[config.mk]
export PLATFORM = ihp-sg13g2
export DESIGN_NAME = io_input_port
export DESIGN_NICKNAME = d
export VERILOG_FILES = /design/src/rtl/io_map_pkg.sv /design/src/rtl/io_debounce.sv /design/src/rtl/io_input_port.sv
export SDC_FILE = /design/constraint.sdc
export NUM_CORES = 1
export LEC_CHECK = 0
export CAP_MARGIN = 30
export CORE_MARGIN = 35
export CORE_UTILIZATION = 30
export CTS_BUF_LIST = sg13g2_buf_2
export DETAILED_ROUTE_END_ITERATION = 8
export DONT_BUFFER_PORTS = 1
export SKIP_CTS_REPAIR_TIMING = 1
export SLEW_MARGIN = 20
export SYNTH_ARGS = -nofsm -noshare
export SYNTH_HDL_FRONTEND = slang
export SYNTH_HIERARCHICAL = 1
export SYNTH_SLANG_ARGS = --single-unit
[constraint.sdc]
create_clock -name clk -period 1.1 [get_ports clk]
set_clock_uncertainty 0.1 [all_clocks]
set_input_delay 0.055 -clock clk [delete_from_list [all_inputs] [get_ports clk]]
set_output_delay 0.055 -clock clk [all_outputs]
set_load 0.05 [all_outputs]
[src/rtl/io_map_pkg.sv]
`default_nettype none
// ============================================================================
// Module   : io_map_pkg
// Purpose  : Shared address map, event bit layout and reset idle levels for
//            the IO input port.
// Contents : IO page select bit, register select bits, event bit positions,
//            reset idle constants for KEY and SW.
// Revision : 1.0  initial release
// ============================================================================
package io_map_pkg;

    // Address decode: the IO page, then a one-hot register select.
    localparam int IO_PAGE_BIT = 8;
    localparam int SEL_KEY     = 4;
    localparam int SEL_SW      = 5;
    localparam int SEL_EVT     = 6;
    localparam int SEL_MASK    = 7;

    // Event register layout: {sw_chg, key_rel[3:0], key_prs[3:0]}.
    localparam int EVT_PRS_LO  = 0;
    localparam int EVT_REL_LO  = 4;
    localparam int EVT_CHG     = 8;
    localparam int EVT_W       = 9;

    localparam int NUM_KEY     = 4;
    localparam int NUM_SW      = 10;
    localparam int NUM_CH      = NUM_KEY + NUM_SW;

    // Idle levels: keys are active-low (released = 1), switches rest at 0.
    localparam logic [NUM_KEY-1:0] KEY_IDLE = 4'hF;
    localparam logic [NUM_SW-1:0]  SW_IDLE  = 10'h000;

endpackage : io_map_pkg
`default_nettype wire

[src/rtl/io_debounce.sv]
`default_nettype none
// ============================================================================
// Module   : io_debounce
// Purpose  : Single-bit two-flop synchroniser followed by a stability-count
//            debouncer. The debounced level only follows the synchronised
//            input after it has differed for DB_CYCLES consecutive clocks.
// Ports    : clk   - system clock
//            reset - asynchronous active-low reset
//            raw   - raw asynchronous input
//            db    - debounced, synchronous output
// Params   : DB_CYCLES (1..255), DB_CNT_W (DB_CYCLES < 2**DB_CNT_W),
//            IDLE (reset level of the synchroniser and output)
// Revision : 1.0  initial release
// ============================================================================
module io_debounce #(
    parameter int   DB_CYCLES = 3,
    parameter int   DB_CNT_W  = 8,
    parameter logic IDLE      = 1'b0
) (
    input  logic clk,
    input  logic reset,
    input  logic raw,
    output logic db
);

    localparam logic [DB_CNT_W-1:0] CNT_LAST = DB_CNT_W'(DB_CYCLES - 1);

    logic                sync1;
    logic                sync2;
    logic [DB_CNT_W-1:0] cnt;

    // The counter measures how long sync2 has disagreed with db; any agreement
    // (including a bounce back) restarts it, so short glitches never commit.
    always_ff @(posedge clk or negedge reset) begin
        if (!reset) begin
            sync1 <= IDLE;
            sync2 <= IDLE;
            db    <= IDLE;
            cnt   <= '0;
        end else begin
            sync1 <= raw;
            sync2 <= sync1;
            if (sync2 == db) begin
                cnt <= '0;
            end else if (cnt == CNT_LAST) begin
                db  <= sync2;
                cnt <= '0;
            end else begin
                cnt <= cnt + 1'b1;
            end
        end
    end

endmodule : io_debounce
`default_nettype wire

[src/rtl/io_input_port.sv]
`default_nettype none
// ============================================================================
// Module   : io_input_port
// Purpose  : Memory-mapped KEY/SW input peripheral on the IO page (addr[8]).
//            Debounces KEY[3:0] and SW[9:0] and latches press/release/change
//            events in a sticky write-1-to-clear register.
// Ports    : clk, reset (async active-low), key_raw[3:0] (active-low),
//            sw_raw[9:0], addr[31:0], wdata[31:0], memwrite,
//            rdata[31:0] (combinational read data),
//            irq (only when IO_IRQ_EN is defined)
// Map      : 0x110 RO key_db, 0x120 RO sw_db, 0x140 RW1C events,
//            0x180 RW irq_mask (IO_IRQ_EN only)
// Macro    : IO_IRQ_EN - adds irq output and irq_mask register
// Revision : 1.0  initial release
// ============================================================================
module io_input_port
    import io_map_pkg::*;
#(
    parameter int DB_CYCLES = 3,
    parameter int DB_CNT_W  = 8
) (
    input  logic        clk,
    input  logic        reset,
    input  logic [3:0]  key_raw,
    input  logic [9:0]  sw_raw,
    input  logic [31:0] addr,
    input  logic [31:0] wdata,
    input  logic        memwrite,
    output logic [31:0] rdata
`ifdef IO_IRQ_EN
    ,
    output logic        irq
`endif
);

    localparam logic [NUM_CH-1:0] IDLE_ALL = {SW_IDLE, KEY_IDLE};

    logic [NUM_CH-1:0]  raw_all;
    logic [NUM_CH-1:0]  db_all;
    logic [NUM_KEY-1:0] key_db;
    logic [NUM_SW-1:0]  sw_db;
    logic [NUM_KEY-1:0] key_db_q;
    logic [NUM_SW-1:0]  sw_db_q;
    logic [EVT_W-1:0]   events;
    logic [EVT_W-1:0]   evt_set;
    logic [EVT_W-1:0]   evt_clr;
    logic               page_sel;
    logic               unused_bits;

    assign raw_all  = {sw_raw, key_raw};
    assign key_db   = db_all[NUM_KEY-1:0];
    assign sw_db    = db_all[NUM_CH-1:NUM_KEY];
    assign page_sel = addr[IO_PAGE_BIT];

    genvar g;
    generate
        for (g = 0; g < NUM_CH; g++) begin : g_db
            io_debounce #(
                .DB_CYCLES (DB_CYCLES),
                .DB_CNT_W  (DB_CNT_W),
                .IDLE      (IDLE_ALL[g])
            ) u_db (
                .clk   (clk),
                .reset (reset),
                .raw   (raw_all[g]),
                .db    (db_all[g])
            );
        end
    endgenerate

    // Edge detection against the previous debounced level. The _q copies reset
    // to idle so that a key held through reset still produces a press event.
    always_comb begin
        evt_set = '0;
        evt_set[EVT_PRS_LO +: NUM_KEY] = key_db_q & ~key_db;
        evt_set[EVT_REL_LO +: NUM_KEY] = ~key_db_q & key_db;
        evt_set[EVT_CHG]               = |(sw_db_q ^ sw_db);
    end

    assign evt_clr = (memwrite && page_sel && addr[SEL_EVT]) ? wdata[EVT_W-1:0] : '0;

    // Set is OR-ed in after the clear so a same-cycle set always survives.
    always_ff @(posedge clk or negedge reset) begin
        if (!reset) begin
            key_db_q <= KEY_IDLE;
            sw_db_q  <= SW_IDLE;
            events   <= '0;
        end else begin
            key_db_q <= key_db;
            sw_db_q  <= sw_db;
            events   <= (events & ~evt_clr) | evt_set;
        end
    end

`ifdef IO_IRQ_EN
    logic [EVT_W-1:0] irq_mask;

    always_ff @(posedge clk or negedge reset) begin
        if (!reset) begin
            irq_mask <= '0;
            irq      <= 1'b0;
        end else begin
            if (memwrite && page_sel && addr[SEL_MASK]) begin
                irq_mask <= wdata[EVT_W-1:0];
            end
            irq <= |(events & irq_mask);
        end
    end
`endif

    // Read mux: lowest select bit wins when several are set.
    always_comb begin
        rdata = '0;
        if (page_sel) begin
            if (addr[SEL_KEY]) begin
                rdata = {28'b0, key_db};
            end else if (addr[SEL_SW]) begin
                rdata = {22'b0, sw_db};
            end else if (addr[SEL_EVT]) begin
                rdata = {23'b0, events};
`ifdef IO_IRQ_EN
            end else if (addr[SEL_MASK]) begin
                rdata = {23'b0, irq_mask};
`endif
            end
        end
    end

    assign unused_bits = ^{addr[31:9], addr[7], addr[3:0], wdata[31:9]};

endmodule : io_input_port
`default_nettype wire

[ihp-sg13g2_excerpts/config.mk]
# From ihp-sg13g2/config.mk (excerpt)
# The design's config.mk overrides what is set with ?=.
export DONT_USE_CELLS += \
sg13g2_lgcp_1 \
sg13g2_sighold \
sg13g2_slgcp_1 \
sg13g2_dfrbp_2
export IO_PLACER_V ?= Metal2
export IO_PLACER_H ?= Metal3
export MIN_ROUTING_LAYER    ?= Metal2
export MAX_ROUTING_LAYER    ?= Metal5
[ihp-sg13g2_excerpts/tech.lef]
# From ihp-sg13g2/lef/sg13g2_tech.lef (excerpt)
LAYER Metal2
  TYPE ROUTING ;
  DIRECTION VERTICAL ;
  PITCH 0.48 ;
  WIDTH 0.20 ;
END Metal2
LAYER Metal3
  TYPE ROUTING ;
  DIRECTION HORIZONTAL ;
  PITCH 0.42 ;
  WIDTH 0.20 ;
END Metal3
LAYER Metal4
  TYPE ROUTING ;
  DIRECTION VERTICAL ;
  PITCH 0.48 ;
  WIDTH 0.20 ;
END Metal4
LAYER Metal5
  TYPE ROUTING ;
  DIRECTION HORIZONTAL ;
  PITCH 0.42 ;
  WIDTH 0.20 ;
END Metal5
# From ihp-sg13g2/lef/sg13g2_stdcell.lef (excerpt)
SITE CoreSite
  CLASS CORE ;
  SIZE 0.48 BY 3.78 ;
END CoreSite
[ihp-sg13g2_excerpts/setRC.tcl]
# From ihp-sg13g2/setRC.tcl (excerpt)
# kohm/um and pF/um, for estimates until the routed wires are extracted.
set_layer_rc -layer Metal2 -resistance 2.53519E-03 -capacitance 1.69121E-04
set_layer_rc -layer Metal3 -resistance 1.54329E-03 -capacitance 1.82832E-04
set_layer_rc -layer Metal4 -resistance 6.31424E-04 -capacitance 1.66454E-04
set_layer_rc -layer Metal5 -resistance 6.84051E-04 -capacitance 8.57431E-05
set_wire_rc -signal -resistance 2.07259E-03 -capacitance 1.73072E-04
set_wire_rc -clock -resistance 2.48603E-03 -capacitance 1.44812E-04
[ihp-sg13g2_excerpts/cells.lib]
/* An excerpt, not the whole library; the values are those that the flow read. It holds, for a
   selection of cell families, the type with the most instances after synthesis of run 1. It also
   covers part of the worst setup path after synthesis of run 1. Delay tables are given for some
   arcs of that path, cut to the rows and columns near its slews and loads. Where several tables fit
   an arc's edges, the slowest sets its delay; tables that set no delay on this path are left out.
   Other cells, attributes and tables are omitted. */
/* ihp-sg13g2/lib/sg13g2_stdcell_typ_1p20V_25C.lib */
library (sg13g2_stdcell_typ_1p20V_25C) {
  delay_model : table_lookup;
  capacitive_load_unit (1,pf);
  leakage_power_unit : "1pW";
  time_unit : "1ns";
  voltage_unit : "1V";
  nom_temperature : 25;
  nom_voltage : 1.2;
  operating_conditions (sg13g2_stdcell_typ_1p20V_25C) {
    process : 1;
    temperature : 25;
    voltage : 1.2;
  }
  lu_table_template (TIMING_DELAY_7x7ds1) {
    variable_1 : input_net_transition;
    variable_2 : total_output_net_capacitance;
  }
  cell (sg13g2_dfrbpq_1) {
    area : 48.9888;
    cell_leakage_power : 510.516;
    pin (Q) {
      direction : "output";
      function : "IQ";
      timing () {
        related_pin : "CLK";
        timing_sense : non_unate;
        timing_type : rising_edge;
        cell_fall (TIMING_DELAY_7x7ds1) {
          index_1 ("0.0186, 0.0966");
          index_2 ("0.001, 0.0234");
          values ( \
            "0.154285, 0.209118", \
            "0.191894, 0.246853" \
          );
        }
      }
    }
    pin (CLK) {
      direction : "input";
      capacitance : 0.00276968;
      rise_capacitance : 0.00296935;
      fall_capacitance : 0.00253673;
    }
    pin (D) {
      direction : "input";
      capacitance : 0.00141962;
      rise_capacitance : 0.00140953;
      fall_capacitance : 0.00142972;
    }
    pin (RESET_B) {
      direction : "input";
      capacitance : 0.00508666;
      rise_capacitance : 0.00509659;
      fall_capacitance : 0.00507838;
    }
    ff (IQ,IQN) {
      clear : "RESET_B'";
      clocked_on : "CLK";
      next_state : "D";
    }
  }
  cell (sg13g2_inv_1) {
    area : 5.4432;
    cell_leakage_power : 63.0032;
    pin (Y) {
      direction : "output";
      function : "!(A)";
    }
    pin (A) {
      direction : "input";
      capacitance : 0.00286745;
      rise_capacitance : 0.0029192;
      fall_capacitance : 0.00281571;
    }
  }
  cell (sg13g2_mux2_1) {
    area : 18.144;
    pin (X) {
      direction : "output";
      function : "(!S*A0)+(S*A1)";
      timing () {
        related_pin : "S";
        timing_sense : negative_unate;
        timing_type : combinational;
        when : "(A0 * !A1)";
        cell_fall (TIMING_DELAY_7x7ds1) {
          index_1 ("0.0966, 0.174");
          index_2 ("0.001, 0.0234");
          values ( \
            "0.171992, 0.237997", \
            "0.193266, 0.259153" \
          );
        }
      }
    }
    pin (A0) {
      direction : "input";
      capacitance : 0.00278055;
      rise_capacitance : 0.00282301;
      fall_capacitance : 0.00273808;
    }
    pin (A1) {
      direction : "input";
      capacitance : 0.00288461;
      rise_capacitance : 0.0029269;
      fall_capacitance : 0.00284232;
    }
    pin (S) {
      direction : "input";
      capacitance : 0.00505031;
      rise_capacitance : 0.00509659;
      fall_capacitance : 0.00500403;
    }
  }
  cell (sg13g2_nand2b_1) {
    area : 9.072;
    cell_leakage_power : 128.618;
    pin (Y) {
      direction : "output";
      function : "!(!A_N*B)";
    }
    pin (A_N) {
      direction : "input";
      capacitance : 0.00224218;
      rise_capacitance : 0.0022721;
      fall_capacitance : 0.00221226;
    }
    pin (B) {
      direction : "input";
      capacitance : 0.00302537;
      rise_capacitance : 0.00314371;
      fall_capacitance : 0.00290704;
    }
  }
  cell (sg13g2_nor2_1) {
    area : 7.2576;
    cell_leakage_power : 82.9235;
    pin (Y) {
      direction : "output";
      function : "!(A+B)";
    }
    pin (A) {
      direction : "input";
      capacitance : 0.00304068;
      rise_capacitance : 0.00301218;
      fall_capacitance : 0.00306918;
    }
    pin (B) {
      direction : "input";
      capacitance : 0.00291906;
      rise_capacitance : 0.00299277;
      fall_capacitance : 0.00284534;
    }
  }
  cell (sg13g2_nor4_2) {
    area : 21.7728;
    pin (Y) {
      direction : "output";
      function : "!(A+B+C+D)";
      timing () {
        related_pin : "D";
        timing_sense : negative_unate;
        timing_type : combinational;
        cell_rise (TIMING_DELAY_7x7ds1) {
          index_1 ("0.0186, 0.0966, 0.174");
          index_2 ("0.001, 0.0468");
          values ( \
            "0.0622659, 0.339914", \
            "0.0865372, 0.365531", \
            "0.10441, 0.392836" \
          );
        }
      }
    }
    pin (A) {
      direction : "input";
      capacitance : 0.00575888;
      rise_capacitance : 0.00569235;
      fall_capacitance : 0.0058254;
    }
    pin (B) {
      direction : "input";
      capacitance : 0.00571716;
      rise_capacitance : 0.00569981;
      fall_capacitance : 0.0057345;
    }
    pin (C) {
      direction : "input";
      capacitance : 0.00567206;
      rise_capacitance : 0.00570015;
      fall_capacitance : 0.00564397;
    }
    pin (D) {
      direction : "input";
      capacitance : 0.00553397;
      rise_capacitance : 0.00571868;
      fall_capacitance : 0.00534926;
    }
  }
  cell (sg13g2_or4_1) {
    area : 14.5152;
    pin (X) {
      direction : "output";
      function : "(A+B+C+D)";
      timing () {
        related_pin : "B";
        timing_sense : positive_unate;
        timing_type : combinational;
        cell_fall (TIMING_DELAY_7x7ds1) {
          index_1 ("0.0186, 0.0966");
          index_2 ("0.001, 0.0234, 0.039");
          values ( \
            "0.181325, 0.268258, 0.309495", \
            "0.207851, 0.294941, 0.336359" \
          );
        }
      }
    }
    pin (A) {
      direction : "input";
      capacitance : 0.00258785;
      rise_capacitance : 0.00260102;
      fall_capacitance : 0.00257468;
    }
    pin (B) {
      direction : "input";
      capacitance : 0.00249715;
      rise_capacitance : 0.00253225;
      fall_capacitance : 0.00246206;
    }
    pin (C) {
      direction : "input";
      capacitance : 0.00246439;
      rise_capacitance : 0.00251537;
      fall_capacitance : 0.00241342;
    }
    pin (D) {
      direction : "input";
      capacitance : 0.00238229;
      rise_capacitance : 0.00248657;
      fall_capacitance : 0.00227801;
    }
  }
  cell (sg13g2_xor2_1) {
    area : 14.5152;
    cell_leakage_power : 184.817;
    pin (X) {
      direction : "output";
      function : "(A^B)";
    }
    pin (A) {
      direction : "input";
      capacitance : 0.00574527;
      rise_capacitance : 0.00581365;
      fall_capacitance : 0.00567688;
    }
    pin (B) {
      direction : "input";
      capacitance : 0.00513561;
      rise_capacitance : 0.00521677;
      fall_capacitance : 0.00505445;
    }
  }
}
## Word level (Yosys, flattened, before mapping)

Cells that the tools add are included.
W data, S select, Z words.

- Latch bits: 0
- Memories: 0
- Flip-flop bits (word level): 177
- Logic and storage cells: 173
- Input port bits: 81
- Output and inout port bits: 32
- ROM bits: 0
- Bits in writable memories: 0

- Multipliers: 0
- Shifts and indexed selects: 0
- Add/sub/neg operators: 14
- Eq/ne operators: 28
- Divide/modulo/power cells: 0
- Bitwise gates (word level): 22
- Reduce and logical (&&, ||, !) cells: 17
- Multiplexer cells: 33
- $lt $le $gt $ge: 0

Operator list:

| operator | number |
|---|---|
| $mux W8 | 28 |
| $add A8 B1 Y8 const B | 14 |
| $eq A8 B2 Y1 const B | 14 |
| $mux W32 | 1 |
| $reduce_and A2 Y1 | 14 |
| $mux W10 | 2 |
| $mux W9 | 2 |
| $eq A1 B1 Y1 | 14 |
| $not A1 Y1 | 14 |
| $reduce_or A10 Y1 | 1 |
| $xor A10 B10 Y10 | 1 |
| $and A9 B9 Y9 | 1 |
| $not A9 Y9 | 1 |
| $or A9 B9 Y9 | 1 |
| $and A4 B4 Y4 | 2 |
| $not A4 Y4 | 2 |
| $logic_and A1 B1 Y1 | 2 |

## Longest topological paths before layout

Gate-level depths: netlist of run 1.

- Depth in word-level cells: 6
- Mapped depth: 4
- Depth with buffers taken out: 3

## By module

Netlist of run 1, hierarchy kept.

By module, submodules not included:

| module | sequential area each (sq um) | instances | area an instance (sq um) | cells an instance |
|---|---|---|---|---|
| io_debounce (g_db[10].u_db ...) | 538.9 | 10 | 923.5 | 46 |
| io_debounce (g_db[0].u_db ...) | 538.9 | 4 | 934.4 | 48 |
| io_input_port | 1126.7 | 1 | 2155.5 | 133 |

## Worst setup path before layout of run 1

Ideal clock, no wire load.

- Path type: register to register
- Start point: reg g_db[12].u_db.cnt[4]
- End point: reg g_db[12].u_db.db
- Required time: 0.878 ns
- Cell stages (with the launch flop): 4
- Library setup time: 0.122 ns
- Buffers on the path: 0
- Path slack: 0.152 ns
- Arrival time: 0.726 ns
- Clock period less this slack: 0.948 ns
- Cell sequence: dfrbpq_1 -> or4_1 -> nor4_2 -> mux2_1

- Word-level cells in the longest chain between the ends: 2

Ends and longest elaborated chain:

| element | line | RTL |
|---|---|---|
| start: declaration | io_debounce.sv:30 | `logic [DB_CNT_W-1:0] cnt;` |
| start signal: assignment | io_debounce.sv:49 | `cnt <= cnt + 1'b1;` |
| $eq A8 B2 Y1 | io_debounce.sv:45 | `end else if (cnt == CNT_LAST) begin` |
| $reduce_and A2 Y1 (no line) | -- |  |
| end signal: assignment | io_debounce.sv:46 | `db <= sync2;` |
| end: declaration | io_debounce.sv:23 | `output logic db` |

Every way passes these cells.
A chain may end at the register's enable or synchronous reset.

## Final worst setup path of run 1

- Start point: reg events[1]
- End point: out rdata[1]

- Word-level cells in the longest chain between the ends: 4

Ends and longest elaborated chain:

| element | line | RTL |
|---|---|---|
| start: declaration | io_input_port.sv:44 | `logic [EVT_W-1:0] events;` |
| start signal: assignment | io_input_port.sv:91 | `events <= (events & ~evt_clr) \| evt_set;` |
| $mux W9 | io_input_port.sv:119 | `end else if (addr[SEL_EVT]) begin` |
| $mux W10 | io_input_port.sv:117 | `end else if (addr[SEL_SW]) begin` |
| $mux W10 | io_input_port.sv:115 | `if (addr[SEL_KEY]) begin` |
| $mux W32 | io_input_port.sv:114 | `if (page_sel) begin` |
| end: declaration | io_input_port.sv:29 | `output logic [31:0] rdata` |

Every way passes these cells.

## Use of the excerpt's cells after synthesis of run 1

Cells by type:

| cell type | number | total area (sq um) |
|---|---|---|
| dfrbpq_1 | 177 | 8671.0 |
| nand2b_1 | 84 | 762.0 |
| inv_1 | 64 | 348.4 |
| xor2_1 | 52 | 754.8 |
| nor2_1 | 44 | 319.3 |
| nor4_2 | 14 | 304.8 |
| mux2_1 | 14 | 254.0 |
| or4_1 | 14 | 203.2 |
| other types (20) | 322 | 3510.8 |
| all cells | 785 | 15128.4 |

## Worst setup path after synthesis of run 1, arc by arc

Ideal clock, no wire load.

- Path type: register to register
- Clock arrival at the launching flip-flop: 0.0000 ns

Arc by arc:

| cell type | arc | edge in and out | slew at the input (ns) | fanout | output load (pF) | arc delay (ns) | arrival at the output (ns) |
|---|---|---|---|---|---|---|---|
| dfrbpq_1 | CLK -> Q | rise -> fall | 0.0000 | 6 | 0.0189 | 0.1892 | 0.1892 |
| or4_1 | B -> X | fall -> fall | 0.0659 | 1 | 0.0054 | 0.2143 | 0.4035 |
| nor4_2 | D -> Y | fall -> rise | 0.0496 | 3 | 0.0111 | 0.1332 | 0.5367 |
| mux2_1 | S -> X | rise -> fall | 0.1560 | 1 | 0.0014 | 0.1896 | 0.7262 |

- Arrival time: 0.7262 ns
- Required time: 0.8779 ns
- Path slack: 0.1517 ns

==> key figures, run 1 <==
Floorplanning
  – # Taps: 0
  – Die boundary width: 295 um
  – Die Span Y: 295 um
  – Full die area: 0.0868 sq mm
  – # IOs: 113
  – Initial Util: 0.308
  – Num rows: 58
  – Core area: 0.0491 sq mm

Clocking
  – Worst skew pair latency: 0.44 ns
  – Clk buf depth: 3
  – CTS Sinks: 177
  – Clock slew at reported path FFs: 0.07 ns
  – Num CTS Buffers: 49
  – Clk root buf: buf_2
  – TritonCTS clock tree: done
  – H-tree depth reported by CTS: 5

Global routing
  – GRT overflow: 0
  – First-pass GRT wire length: 37500 um
  – Largest net degree at the start of global routing: 178
  – Initial antenna violation count: 1
  – Total track usage: 0.0365
  – Vias in the first global route: 5764

Job
  – Number of max-cap violations: 0

Placed design
  – # port buffers: 0
  – Post-DP HPWL: 16700 um
  – Dpl cells: 793
  – GP Congestion: 0.491
  – Dpl cell area: 0.0152 sq mm

Timing
  – Post-layout minimum cycle time: 1.27 ns
  – Unrepaired setup endpoints after global routing: yes
  – Final worst slack: -0.165 ns
  – Slew Limit Fails: 0
  – Worst-margin pin slew: 0.306 ns
  – Worst hold slack: -0.334 ns
  – Tcrit/Tclk final: 1.15
  – Final Hold Viols: 177
  – Max-slew headroom: 0.878
  – Max-fanout violation count: 1
  – Fmax: 790 MHz
  – Final Setup Violations: 9

Synth
  – Synth cell types: 28
  – Mapped Area: 0.0151 sq mm
  – Sequential fraction of the synthesis area: 0.573
  – YS warnings: 17
  – #FFs+latches synth: 177
  – Syn avg cell area: 19.3 sq um
  – Syn Inst Count: 785

Power and ir drop
  – VDD IR max: 8.80 mV
  – Psw: 3.81 mW
  – Sw frac: 0.227
  – Combinational Power Share: 0.188
  – Overall power: 16.7 mW
  – Seq pwr share: 0.666
  – P_int: 12.9 mW
  – Clock power frac: 0.146
  – Lkg Pwr: 2100 nW
  – Pwr dens: 996 mW/mm^2

Final layout
  – Commonest non-fill, non-tap cell in the layout: dfrbpq_1
  – Design area: 0.0168 sq mm
  – Antenna fix cells: 0
  – Fillers: 3101
  – Non-Filler Instances: 927
  – Layout area overhead: 11.1%
  – Ratio of cells with drive above 1 in the final layout: 0.112
  – NumNets Final: 995
  – Fin util: 0.342
  – Commonest non-fill, non-tap cells in the layout: dfrbpq_1 (162), nand2b_1 (84), inv_1 (77)

Routing
  – Final ANT Viol Nets: 0
  – Total wire length: 24400 um
  – DR iter-0 viols: 338
  – DRT Metal2 WL: 13400 um
  – DRT Pass-1 Iters: 5
  – Via count: 5795
  – Remaining DRCs: 0
  – DR WL/cell: 26.3 um
  – Metal4 wire length: 501 um
  – Metal3 WL: 10500 um
  – Top layer in use: Metal5
  – Via/cell ratio: 6.25

Min path
  – HP Class: input pin to async pin

Setup path
  – Critical Path Start Type: register
  – Crit-path max FO: 2
  – Arrival @ worst endpoint: 1.11 ns
  – Crit end category: primary output
  – Register-to-Register Path Depth: 5
  – Crit Path Class: register to primary output
  – CP required: 0.94 ns

Status
  – Status: finished, violations left
  – Failing checks: hold timing, fanout limit, setup timing
-- per-stage QoR --
stage	hold WS (ns)	TNS (ns)	worst slack, ns
final	-0.334	-0.900	-0.165
after global routing	-0.256	-2.38	-0.316
after CTS	-0.500	-2.99	-0.371
after detailed placement	-0.0122	0	0.0853
after global placement	-0.0121	0	0.110
after floorplan	-0.0128	0	0.152
-- power by group through the flow --
| stage | combinational, mW | clock [mW] | sequential, mW |
|---|---|---|---|
| floorplan | 2.11 | 0 | 11.1 |
| global placement | 2.50 | 0 | 11.3 |
| detailed placement | 2.57 | 0 | 11.4 |
| CTS | 2.57 | 2.49 | 11.2 |
| global route | 3.48 | 2.80 | 11.3 |
| finish | 3.15 | 2.45 | 11.2 |
-- final cells by class --
type	instances	area (sq um)	share of cell area
Sequential cell	177	8700	0.518
Multi-Input combinational cell	504	5810	0.345
Timing Repair Buffer	96	1260	0.0752
Clock buffer	49	445	0.0264
Inverter	64	352	0.0209
Tie cell	22	160	0.00950
Clock inverter	15	81.6	0.00486
-- routing by layer --
metal | global-route usage | up-vias
Metal3 | 0.0591 | 82
Metal4 | 0.000887 | 2
Metal1 | - | 3107
Metal2 | 0.0888 | 2604
Metal5 | 0 | -
-- flip-flops by register name (all words and copies together), names as in the netlist --
register and count:
g_db.u_db/cnt 112, g_db.u_db/db 14, g_db.u_db/sync1 14, g_db.u_db/sync2 14, sw_db_q 10, events 9
key_db_q 4
-- critical path: stages, from the launching register on --
cell and delay, ns:
dfrbpq_1 0.22, a21oi_2 0.06, o21ai_1 0.09, nor2b_2 0.17, buf_8 0.12
-- Yosys cell counts --
cell type	instances	area, sq um
and4_1	15	218
nor2_1	44	319
a21o_1	4	50.8
a21oi_1	12	109
buf_1	22	160
xor2_1	52	755
tielo	1	7.26
nand3_1	15	136
mux2_1	14	254
dfrbpq_1	177	8670
nor4_1	2	21.8
and2_1	28	254
or4_1	14	203
nor3_1	28	254
nor2b_1	9	81.6
a22oi_1	1	10.8
nand2_1	19	138
inv_1	64	348
and3_1	15	191
buf_16	1	45.4
o21ai_1	17	154
nand3b_1	4	50.8
nand4_1	43	468
xnor2_1	28	406
a221oi_1	42	610
nand2b_1	84	762
nor4_2	14	305
buf_2	16	145
-- logic make-up after synthesis --
kind of cell,count (synthesis),synth area share
other cells,1,0.000480
buf+inv,103,0.0462
mux,14,0.0168
simple gates,334,0.225
compound gates,76,0.0618
flops,177,0.573
xor+xnor,80,0.0768
-- worst paths after layout --
path,endpoint,slack (ns),start
worst min register to register,g_db[6].u_db/sync2$_DFF_PN0_,0.09,g_db[6].u_db/sync1$_DFF_PN0_
max in group asynchronous,g_db[4].u_db/cnt[4]$_DFF_PN0_,1.13,reset
min in group clk,g_db[6].u_db/sync2$_DFF_PN0_,0.09,g_db[6].u_db/sync1$_DFF_PN0_
worst max register to register,g_db[5].u_db/cnt[5]$_DFF_PN0_,0.05,g_db[5].u_db/db$_DFFE_PN0P_
worst max-delay path,rdata[1],-0.17,events[1]$_DFF_PN0_
worst min-delay path,g_db[8].u_db/sync1$_DFF_PN0_,-0.33,reset
Note: power is estimated with default switching activity, not from simulation.
==> run 2: changes to the inputs <==
- ABC_AREA: not set -> 1
- CTS_CLUSTER_DIAMETER: not set -> 60
- MAX_ROUTING_LAYER: not set -> Metal4
==> run 2 against run 1 <==
Effect of this change:
- the run still ends with hold timing, fanout limit, setup timing unresolved
- die area fell by 5.3%
- hold slack improved by 0.010 ns
- synthesized cell count rose by 1.5%
- sequential power fell by 4%
- global-route usage rose by 1.3 points
- combinational power fell by 4%
- final cell count rose by 9.0%
==> key figures, run 2 <==
Min path
  – HP Class: input pin to async pin

Synth
  – Ranking of synthesized cells by area: dfrbpq_1 (62%), nor2_1 (4.8%), nor3_1 (4.6%), inv_1 (4.3%), nand2_1 (3.3%)
  – Sequential fraction of the synthesis area: 0.616
  – Syn avg cell area: 17.7 sq um
  – Most frequent cell after synthesis: dfrbpq_1
  – Yosys top cell by area: dfrbpq_1
  – YS warnings: 17
  – #FFs+latches synth: 177
  – Synth cell types: 24
  – Post-synth top cells: dfrbpq_1 (177), inv_1 (111), nor2_1 (93)
  – Syn Inst Count: 797
  – Mapped Area: 0.0141 sq mm
  – Yosys top cell area share: 0.616
  – Ys flop type: dfrbpq_1

Final layout
  – Ratio of cells with drive above 1 in the final layout: 0.159
  – Layout area overhead: 17.3%
  – NumNets Final: 1078
  – Fillers: 2900
  – Commonest non-fill, non-tap cell in the layout: dfrbpq_1
  – Largest register by flop count: g_db.u_db/cnt
  – Antenna fix cells: 0
  – Max reg flops: 112
  – Register area: 0.00872 sq mm
  – Design area: 0.0165 sq mm
  – Multi-input logic area: 0.00470 sq mm
  – Commonest non-fill, non-tap cells in the layout: dfrbpq_1 (152), inv_1 (119), nor2_1 (91)
  – Fin util: 0.361

Placed design
  – GP Congestion: 0.594
  – Post-DP HPWL: 15600 um
  – Dpl cell area: 0.0144 sq mm
  – # port buffers: 0

Floorplanning
  – Full die area: 0.0822 sq mm
  – # IOs: 113
  – # Taps: 0
  – Die boundary width: 287 um
  – Num rows: 56
  – Die Span Y: 287 um
  – Core area: 0.0458 sq mm
  – Initial Util: 0.307

Global routing
  – Largest net degree at the start of global routing: 178
  – Vias in the first global route: 5420
  – Initial antenna violation count: 0
  – Total track usage: 0.0490
  – First-pass GRT wire length: 34700 um
  – GRT overflow: 0

Clocking
  – CTS Sinks: 177
  – Clock slew at reported path FFs: 0.07 ns
  – Num CTS Buffers: 49
  – Clk buf depth: 3
  – H-tree depth reported by CTS: 5
  – Clk root buf: buf_2
  – TritonCTS clock tree: done
  – Worst skew pair latency: 0.44 ns

Power and ir drop
  – Pwr dens: 976 mW/mm^2
  – Lkg Pwr: 1910 nW
  – VDD IR max: 9.44 mV
  – Overall power: 16.1 mW

Routing
  – Final ANT Viol Nets: 0
  – Metal4 wire length: 408 um
  – Via count: 5639
  – DR iter-0 viols: 197
  – Metal3 WL: 9190 um
  – Total wire length: 23200 um
  – DRT Metal2 WL: 13600 um
  – Remaining DRCs: 0
  – Via/cell ratio: 5.58
  – DRT Pass-1 Iters: 4
  – DR WL/cell: 22.9 um

Setup path
  – Critical Path Start Type: register
  – Crit-path max FO: 5
  – CP required: 0.94 ns
  – Slowest cell on crit path: dfrbpq_2
  – Crit Path Class: register to primary output
  – Biggest cell delay along the critical path: 0.23 ns
  – Worst path cell trace: a21oi_2 -> a22oi_1 -> buf_8
  – Crit end category: primary output
  – Register-to-Register Path Depth: 6
  – Arrival @ worst endpoint: 1.05 ns

Timing
  – Final Hold Viols: 131
  – Max-fanout violation count: 2
  – Post-layout minimum cycle time: 1.21 ns
  – Slew Limit Fails: 0
  – Max-slew headroom: 0.916
  – Final Setup Violations: 4
  – Unrepaired setup endpoints after global routing: yes
  – Worst hold slack: -0.324 ns
  – Final worst slack: -0.105 ns
  – Fmax: 830 MHz
  – Worst-margin pin slew: 0.211 ns
  – Tcrit/Tclk final: 1.10

Job
  – Number of max-cap violations: 0

Status
  – Failing checks: hold timing, fanout limit, setup timing
  – Status: finished, violations left
==> run 2: routing by layer <==
metal / part of all wire / track usage / vias up
Metal5: 0 / - / -
Metal4: 0.018 / 0 / 0
Metal3: 0.40 / 0.0546 / 74
Metal2: 0.59 / 0.0910 / 2446
Metal1: - / - / 3119
==> run 2: final cells by class <==
cell class                      instances  share of cell area
Clock buffer                           49              0.0269
Clock inverter                         15             0.00494
Inverter                              111              0.0380
Multi-Input combinational cell        484               0.285
Sequential cell                       177               0.528
Tie cell                               22             0.00967
Timing Repair Buffer                  152               0.108
==> run 2: kinds of logic after synthesis <==
family,after synthesis,synth area share
buf+inv,135,0.0558
other cells,1,0.000515
compound gates,72,0.0470
xor+xnor,34,0.0350
flops,177,0.616
simple gates,378,0.246
==> run 2: where the power goes <==
group / switching (mW) / internal, mW
combinational: 1.63 / 1.39
clock: 1.49 / 0.923
sequential: 0.484 / 10.2
==> run 2: path summary, 6_finish.rpt <==
| check | slack, ns | start | to |
|---|---|---|---|
| max in group asynchronous | 0.59 | reset | g_db[9].u_db/cnt[2]$_DFF_PN0_ |
| max reg2reg | 0.04 | g_db[12].u_db/cnt[0]$_DFF_PN0_ | g_db[12].u_db/cnt[6]$_DFF_PN0_ |
| min in group clk | 0.10 | g_db[6].u_db/sync1$_DFF_PN0_ | g_db[6].u_db/sync2$_DFF_PN0_ |
| min reg2reg | 0.10 | g_db[6].u_db/sync1$_DFF_PN0_ | g_db[6].u_db/sync2$_DFF_PN0_ |
| min | -0.32 | reset | g_db[2].u_db/cnt[1]$_DFF_PN0_ |
| max | -0.11 | g_db[5].u_db/db$_DFFE_PN0P_ | rdata[1] |
==> run 2: metrics by stage <==
step | TNS (ns) | worst slack [ns] | instances
final | -0.283 | -0.105 | 1010
after global routing | -1.56 | -0.261 | 1010
after CTS | -1.91 | -0.276 | 907
after detailed placement | 0 | 0.0564 | 843
after global placement | 0 | 0.0963 | 843
after floorplan | 0 | 0.145 | 818
==> run 2: worst max-delay path, delay by kind of cell (launching register included) <==
| family | cells | cell delay, ns |
|---|---|---|
| compound gates | 2 | 0.25 |
| flops | 1 | 0.23 |
| buf+inv | 1 | 0.15 |
==> run 3: changes to the inputs <==
- CELL_PAD_IN_SITES_DETAIL_PLACEMENT: not set -> 1
- CELL_PAD_IN_SITES_GLOBAL_PLACEMENT: not set -> 2
- PLACE_DENSITY_LB_ADDON: not set -> 0.1
==> run 3 against run 2 <==
Effect of this change:
- the run still ends with hold timing, fanout limit, setup timing unresolved
- critical path depth unchanged
- via count increased by 5.5%
- count of clock-buffer cells in the layout unchanged
- utilization increased by 0.075 points
- final cell count increased by 2.4%
- global-route usage increased by 0.72 points
- critical endpoint is now rdata[7]
- largest cell class unchanged
==> key figures, run 3 (same netlist as run 2, synthesis figures left out) <==
Status
  – Status: finished, violations left
  – Failing checks: hold timing, fanout limit, setup timing

Timing
  – Slew Limit Fails: 0
  – Fmax: 871 MHz
  – Worst hold slack: -0.333 ns
  – Final Hold Viols: 177
  – Unrepaired setup endpoints after global routing: yes
  – Worst-margin pin slew: 0.290 ns
  – Max-slew headroom: 0.884
  – Post-layout minimum cycle time: 1.15 ns
  – Final worst slack: -0.0481 ns
  – Final Setup Violations: 12
  – Max-fanout violation count: 1
  – Tcrit/Tclk final: 1.04

Routing
  – Top layer in use: Metal4
  – DRT Pass-1 Iters: 4
  – Remaining DRCs: 0
  – Via count: 5949
  – Via/cell ratio: 5.75
  – DR WL/cell: 25.6 um
  – Metal4 wire length: 60 um
  – Total wire length: 26500 um
  – DRT Metal2 WL: 15600 um
  – Final ANT Viol Nets: 0
  – Metal3 WL: 10800 um
  – DR iter-0 viols: 231

Final layout
  – Largest register by flop count: g_db.u_db/cnt
  – Register area: 0.00873 sq mm
  – Commonest non-fill, non-tap cell in the layout: dfrbpq_1
  – Commonest non-fill, non-tap cells in the layout: dfrbpq_1 (145), inv_1 (120), buf_1 (118)
  – NumNets Final: 1101
  – Multi-input logic area: 0.00468 sq mm
  – Layout area overhead: 17.6%
  – Ratio of cells with drive above 1 in the final layout: 0.155
  – Design area: 0.0166 sq mm
  – Max reg flops: 112
  – Fillers: 3217

Placed design
  – # port buffers: 0
  – GP Congestion: 0.602
  – Post-DP HPWL: 17800 um
  – Worst Setup Slack post-DPL: 0.0188 ns
  – Dpl cell area: 0.0145 sq mm

Power and ir drop
  – Lkg Pwr: 1820 nW
  – Pwr dens: 981 mW/mm^2
  – VDD IR max: 9.58 mV

Floorplanning
  – Num rows: 56
  – Core area: 0.0458 sq mm
  – Die Span Y: 287 um
  – Initial Util: 0.307
  – Full die area: 0.0822 sq mm
  – # IOs: 113
  – Die boundary width: 287 um
  – # Taps: 0

Setup path
  – Crit end category: primary output
  – R2R Setup Slk: -0.03 ns
  – Critical Path Start Type: register
  – CP required: 0.94 ns
  – Arrival @ worst endpoint: 0.99 ns
  – Crit-path max FO: 6
  – Biggest cell delay along the critical path: 0.24 ns
  – Slowest cell on crit path: dfrbpq_2
  – Worst path cell trace: a22oi_1 -> nor2_2 -> buf_8
  – Crit Path Class: register to primary output

Global routing
  – Largest net degree at the start of global routing: 178
  – First-pass GRT wire length: 39800 um
  – Vias in the first global route: 6007
  – GRT overflow: 0
  – Total track usage: 0.0562
  – Initial antenna violation count: 1

Clocking
  – CTS Sinks: 177
  – TritonCTS clock tree: done
  – Clock slew at reported path FFs: 0.07 ns
  – H-tree depth reported by CTS: 5
  – Clk root buf: buf_2
  – Num CTS Buffers: 49
  – Worst skew pair latency: 0.43 ns
  – Clk buf depth: 3

Job
  – Number of max-cap violations: 0

Min path
  – HP Class: input pin to async pin
-- run 3: per-layer routing --
layer,vias up,track usage
Metal1,3163,-
Metal2,2766,0.104
Metal3,20,0.0632
Metal4,0,0
Metal5,-,-
-- run 3: critical path, delay by kind of cell (launching register included) --
family	cells	cell delay (ns)
flip-flops	1	0.24
buffers and inverters	1	0.12
AND/OR/NAND/NOR	1	0.11
AO/OA/AOI/OAI	1	0.10
-- run 3: worst paths after layout --
kind,from,end,cells past startpoint
worst min register to register,g_db[11].u_db/sync1$_DFF_PN0_,g_db[11].u_db/sync2$_DFF_PN0_,0
min in group clk,addr[6],events[4]$_DFF_PN0_,5
max in group asynchronous,reset,g_db[12].u_db/sync2$_DFF_PN0_,0
worst max-delay path,g_db[11].u_db/db$_DFFE_PN0P_,rdata[7],3
worst min-delay path,reset,g_db[7].u_db/sync1$_DFF_PN0_,0
worst max register to register,g_db[11].u_db/cnt[1]$_DFF_PN0_,g_db[11].u_db/cnt[7]$_DFF_PN0_,5
-- run 3: layout make-up --
type,instances,share of cell area
Antenna cell,1,0.000329
Timing Repair Buffer,175,0.111
Clock inverter,15,0.00493
Clock buffer,49,0.0269
Multi-Input combinational cell,484,0.283
Inverter,111,0.0374
Tie cell,22,0.00964
Sequential cell,177,0.527
-- run 3: where the power goes --
part / internal [mW] / switching (mW)
registers: 10.2 / 0.511
clock network: 0.924 / 1.55
logic: 1.34 / 1.70
total: 12.5 / 3.76
-- run 3: stage by stage --
| step | utilization | power, mW | setup TNS, ns | hold slack, ns | instances |
|---|---|---|---|---|---|
| after global placement | 0.316 | 13.3 | 0 | -0.0123 | 852 |
| after CTS | 0.328 | 15.8 | -2.34 | -0.498 | 916 |
| after global routing | 0.361 | 17.1 | -2.39 | -0.275 | 1034 |
| after detailed placement | 0.316 | 13.4 | 0 | -0.0123 | 852 |
| after floorplan | - | 12.5 | 0 | -0.0128 | 818 |
| final | 0.361 | 16.2 | -0.321 | -0.333 | 1034 |
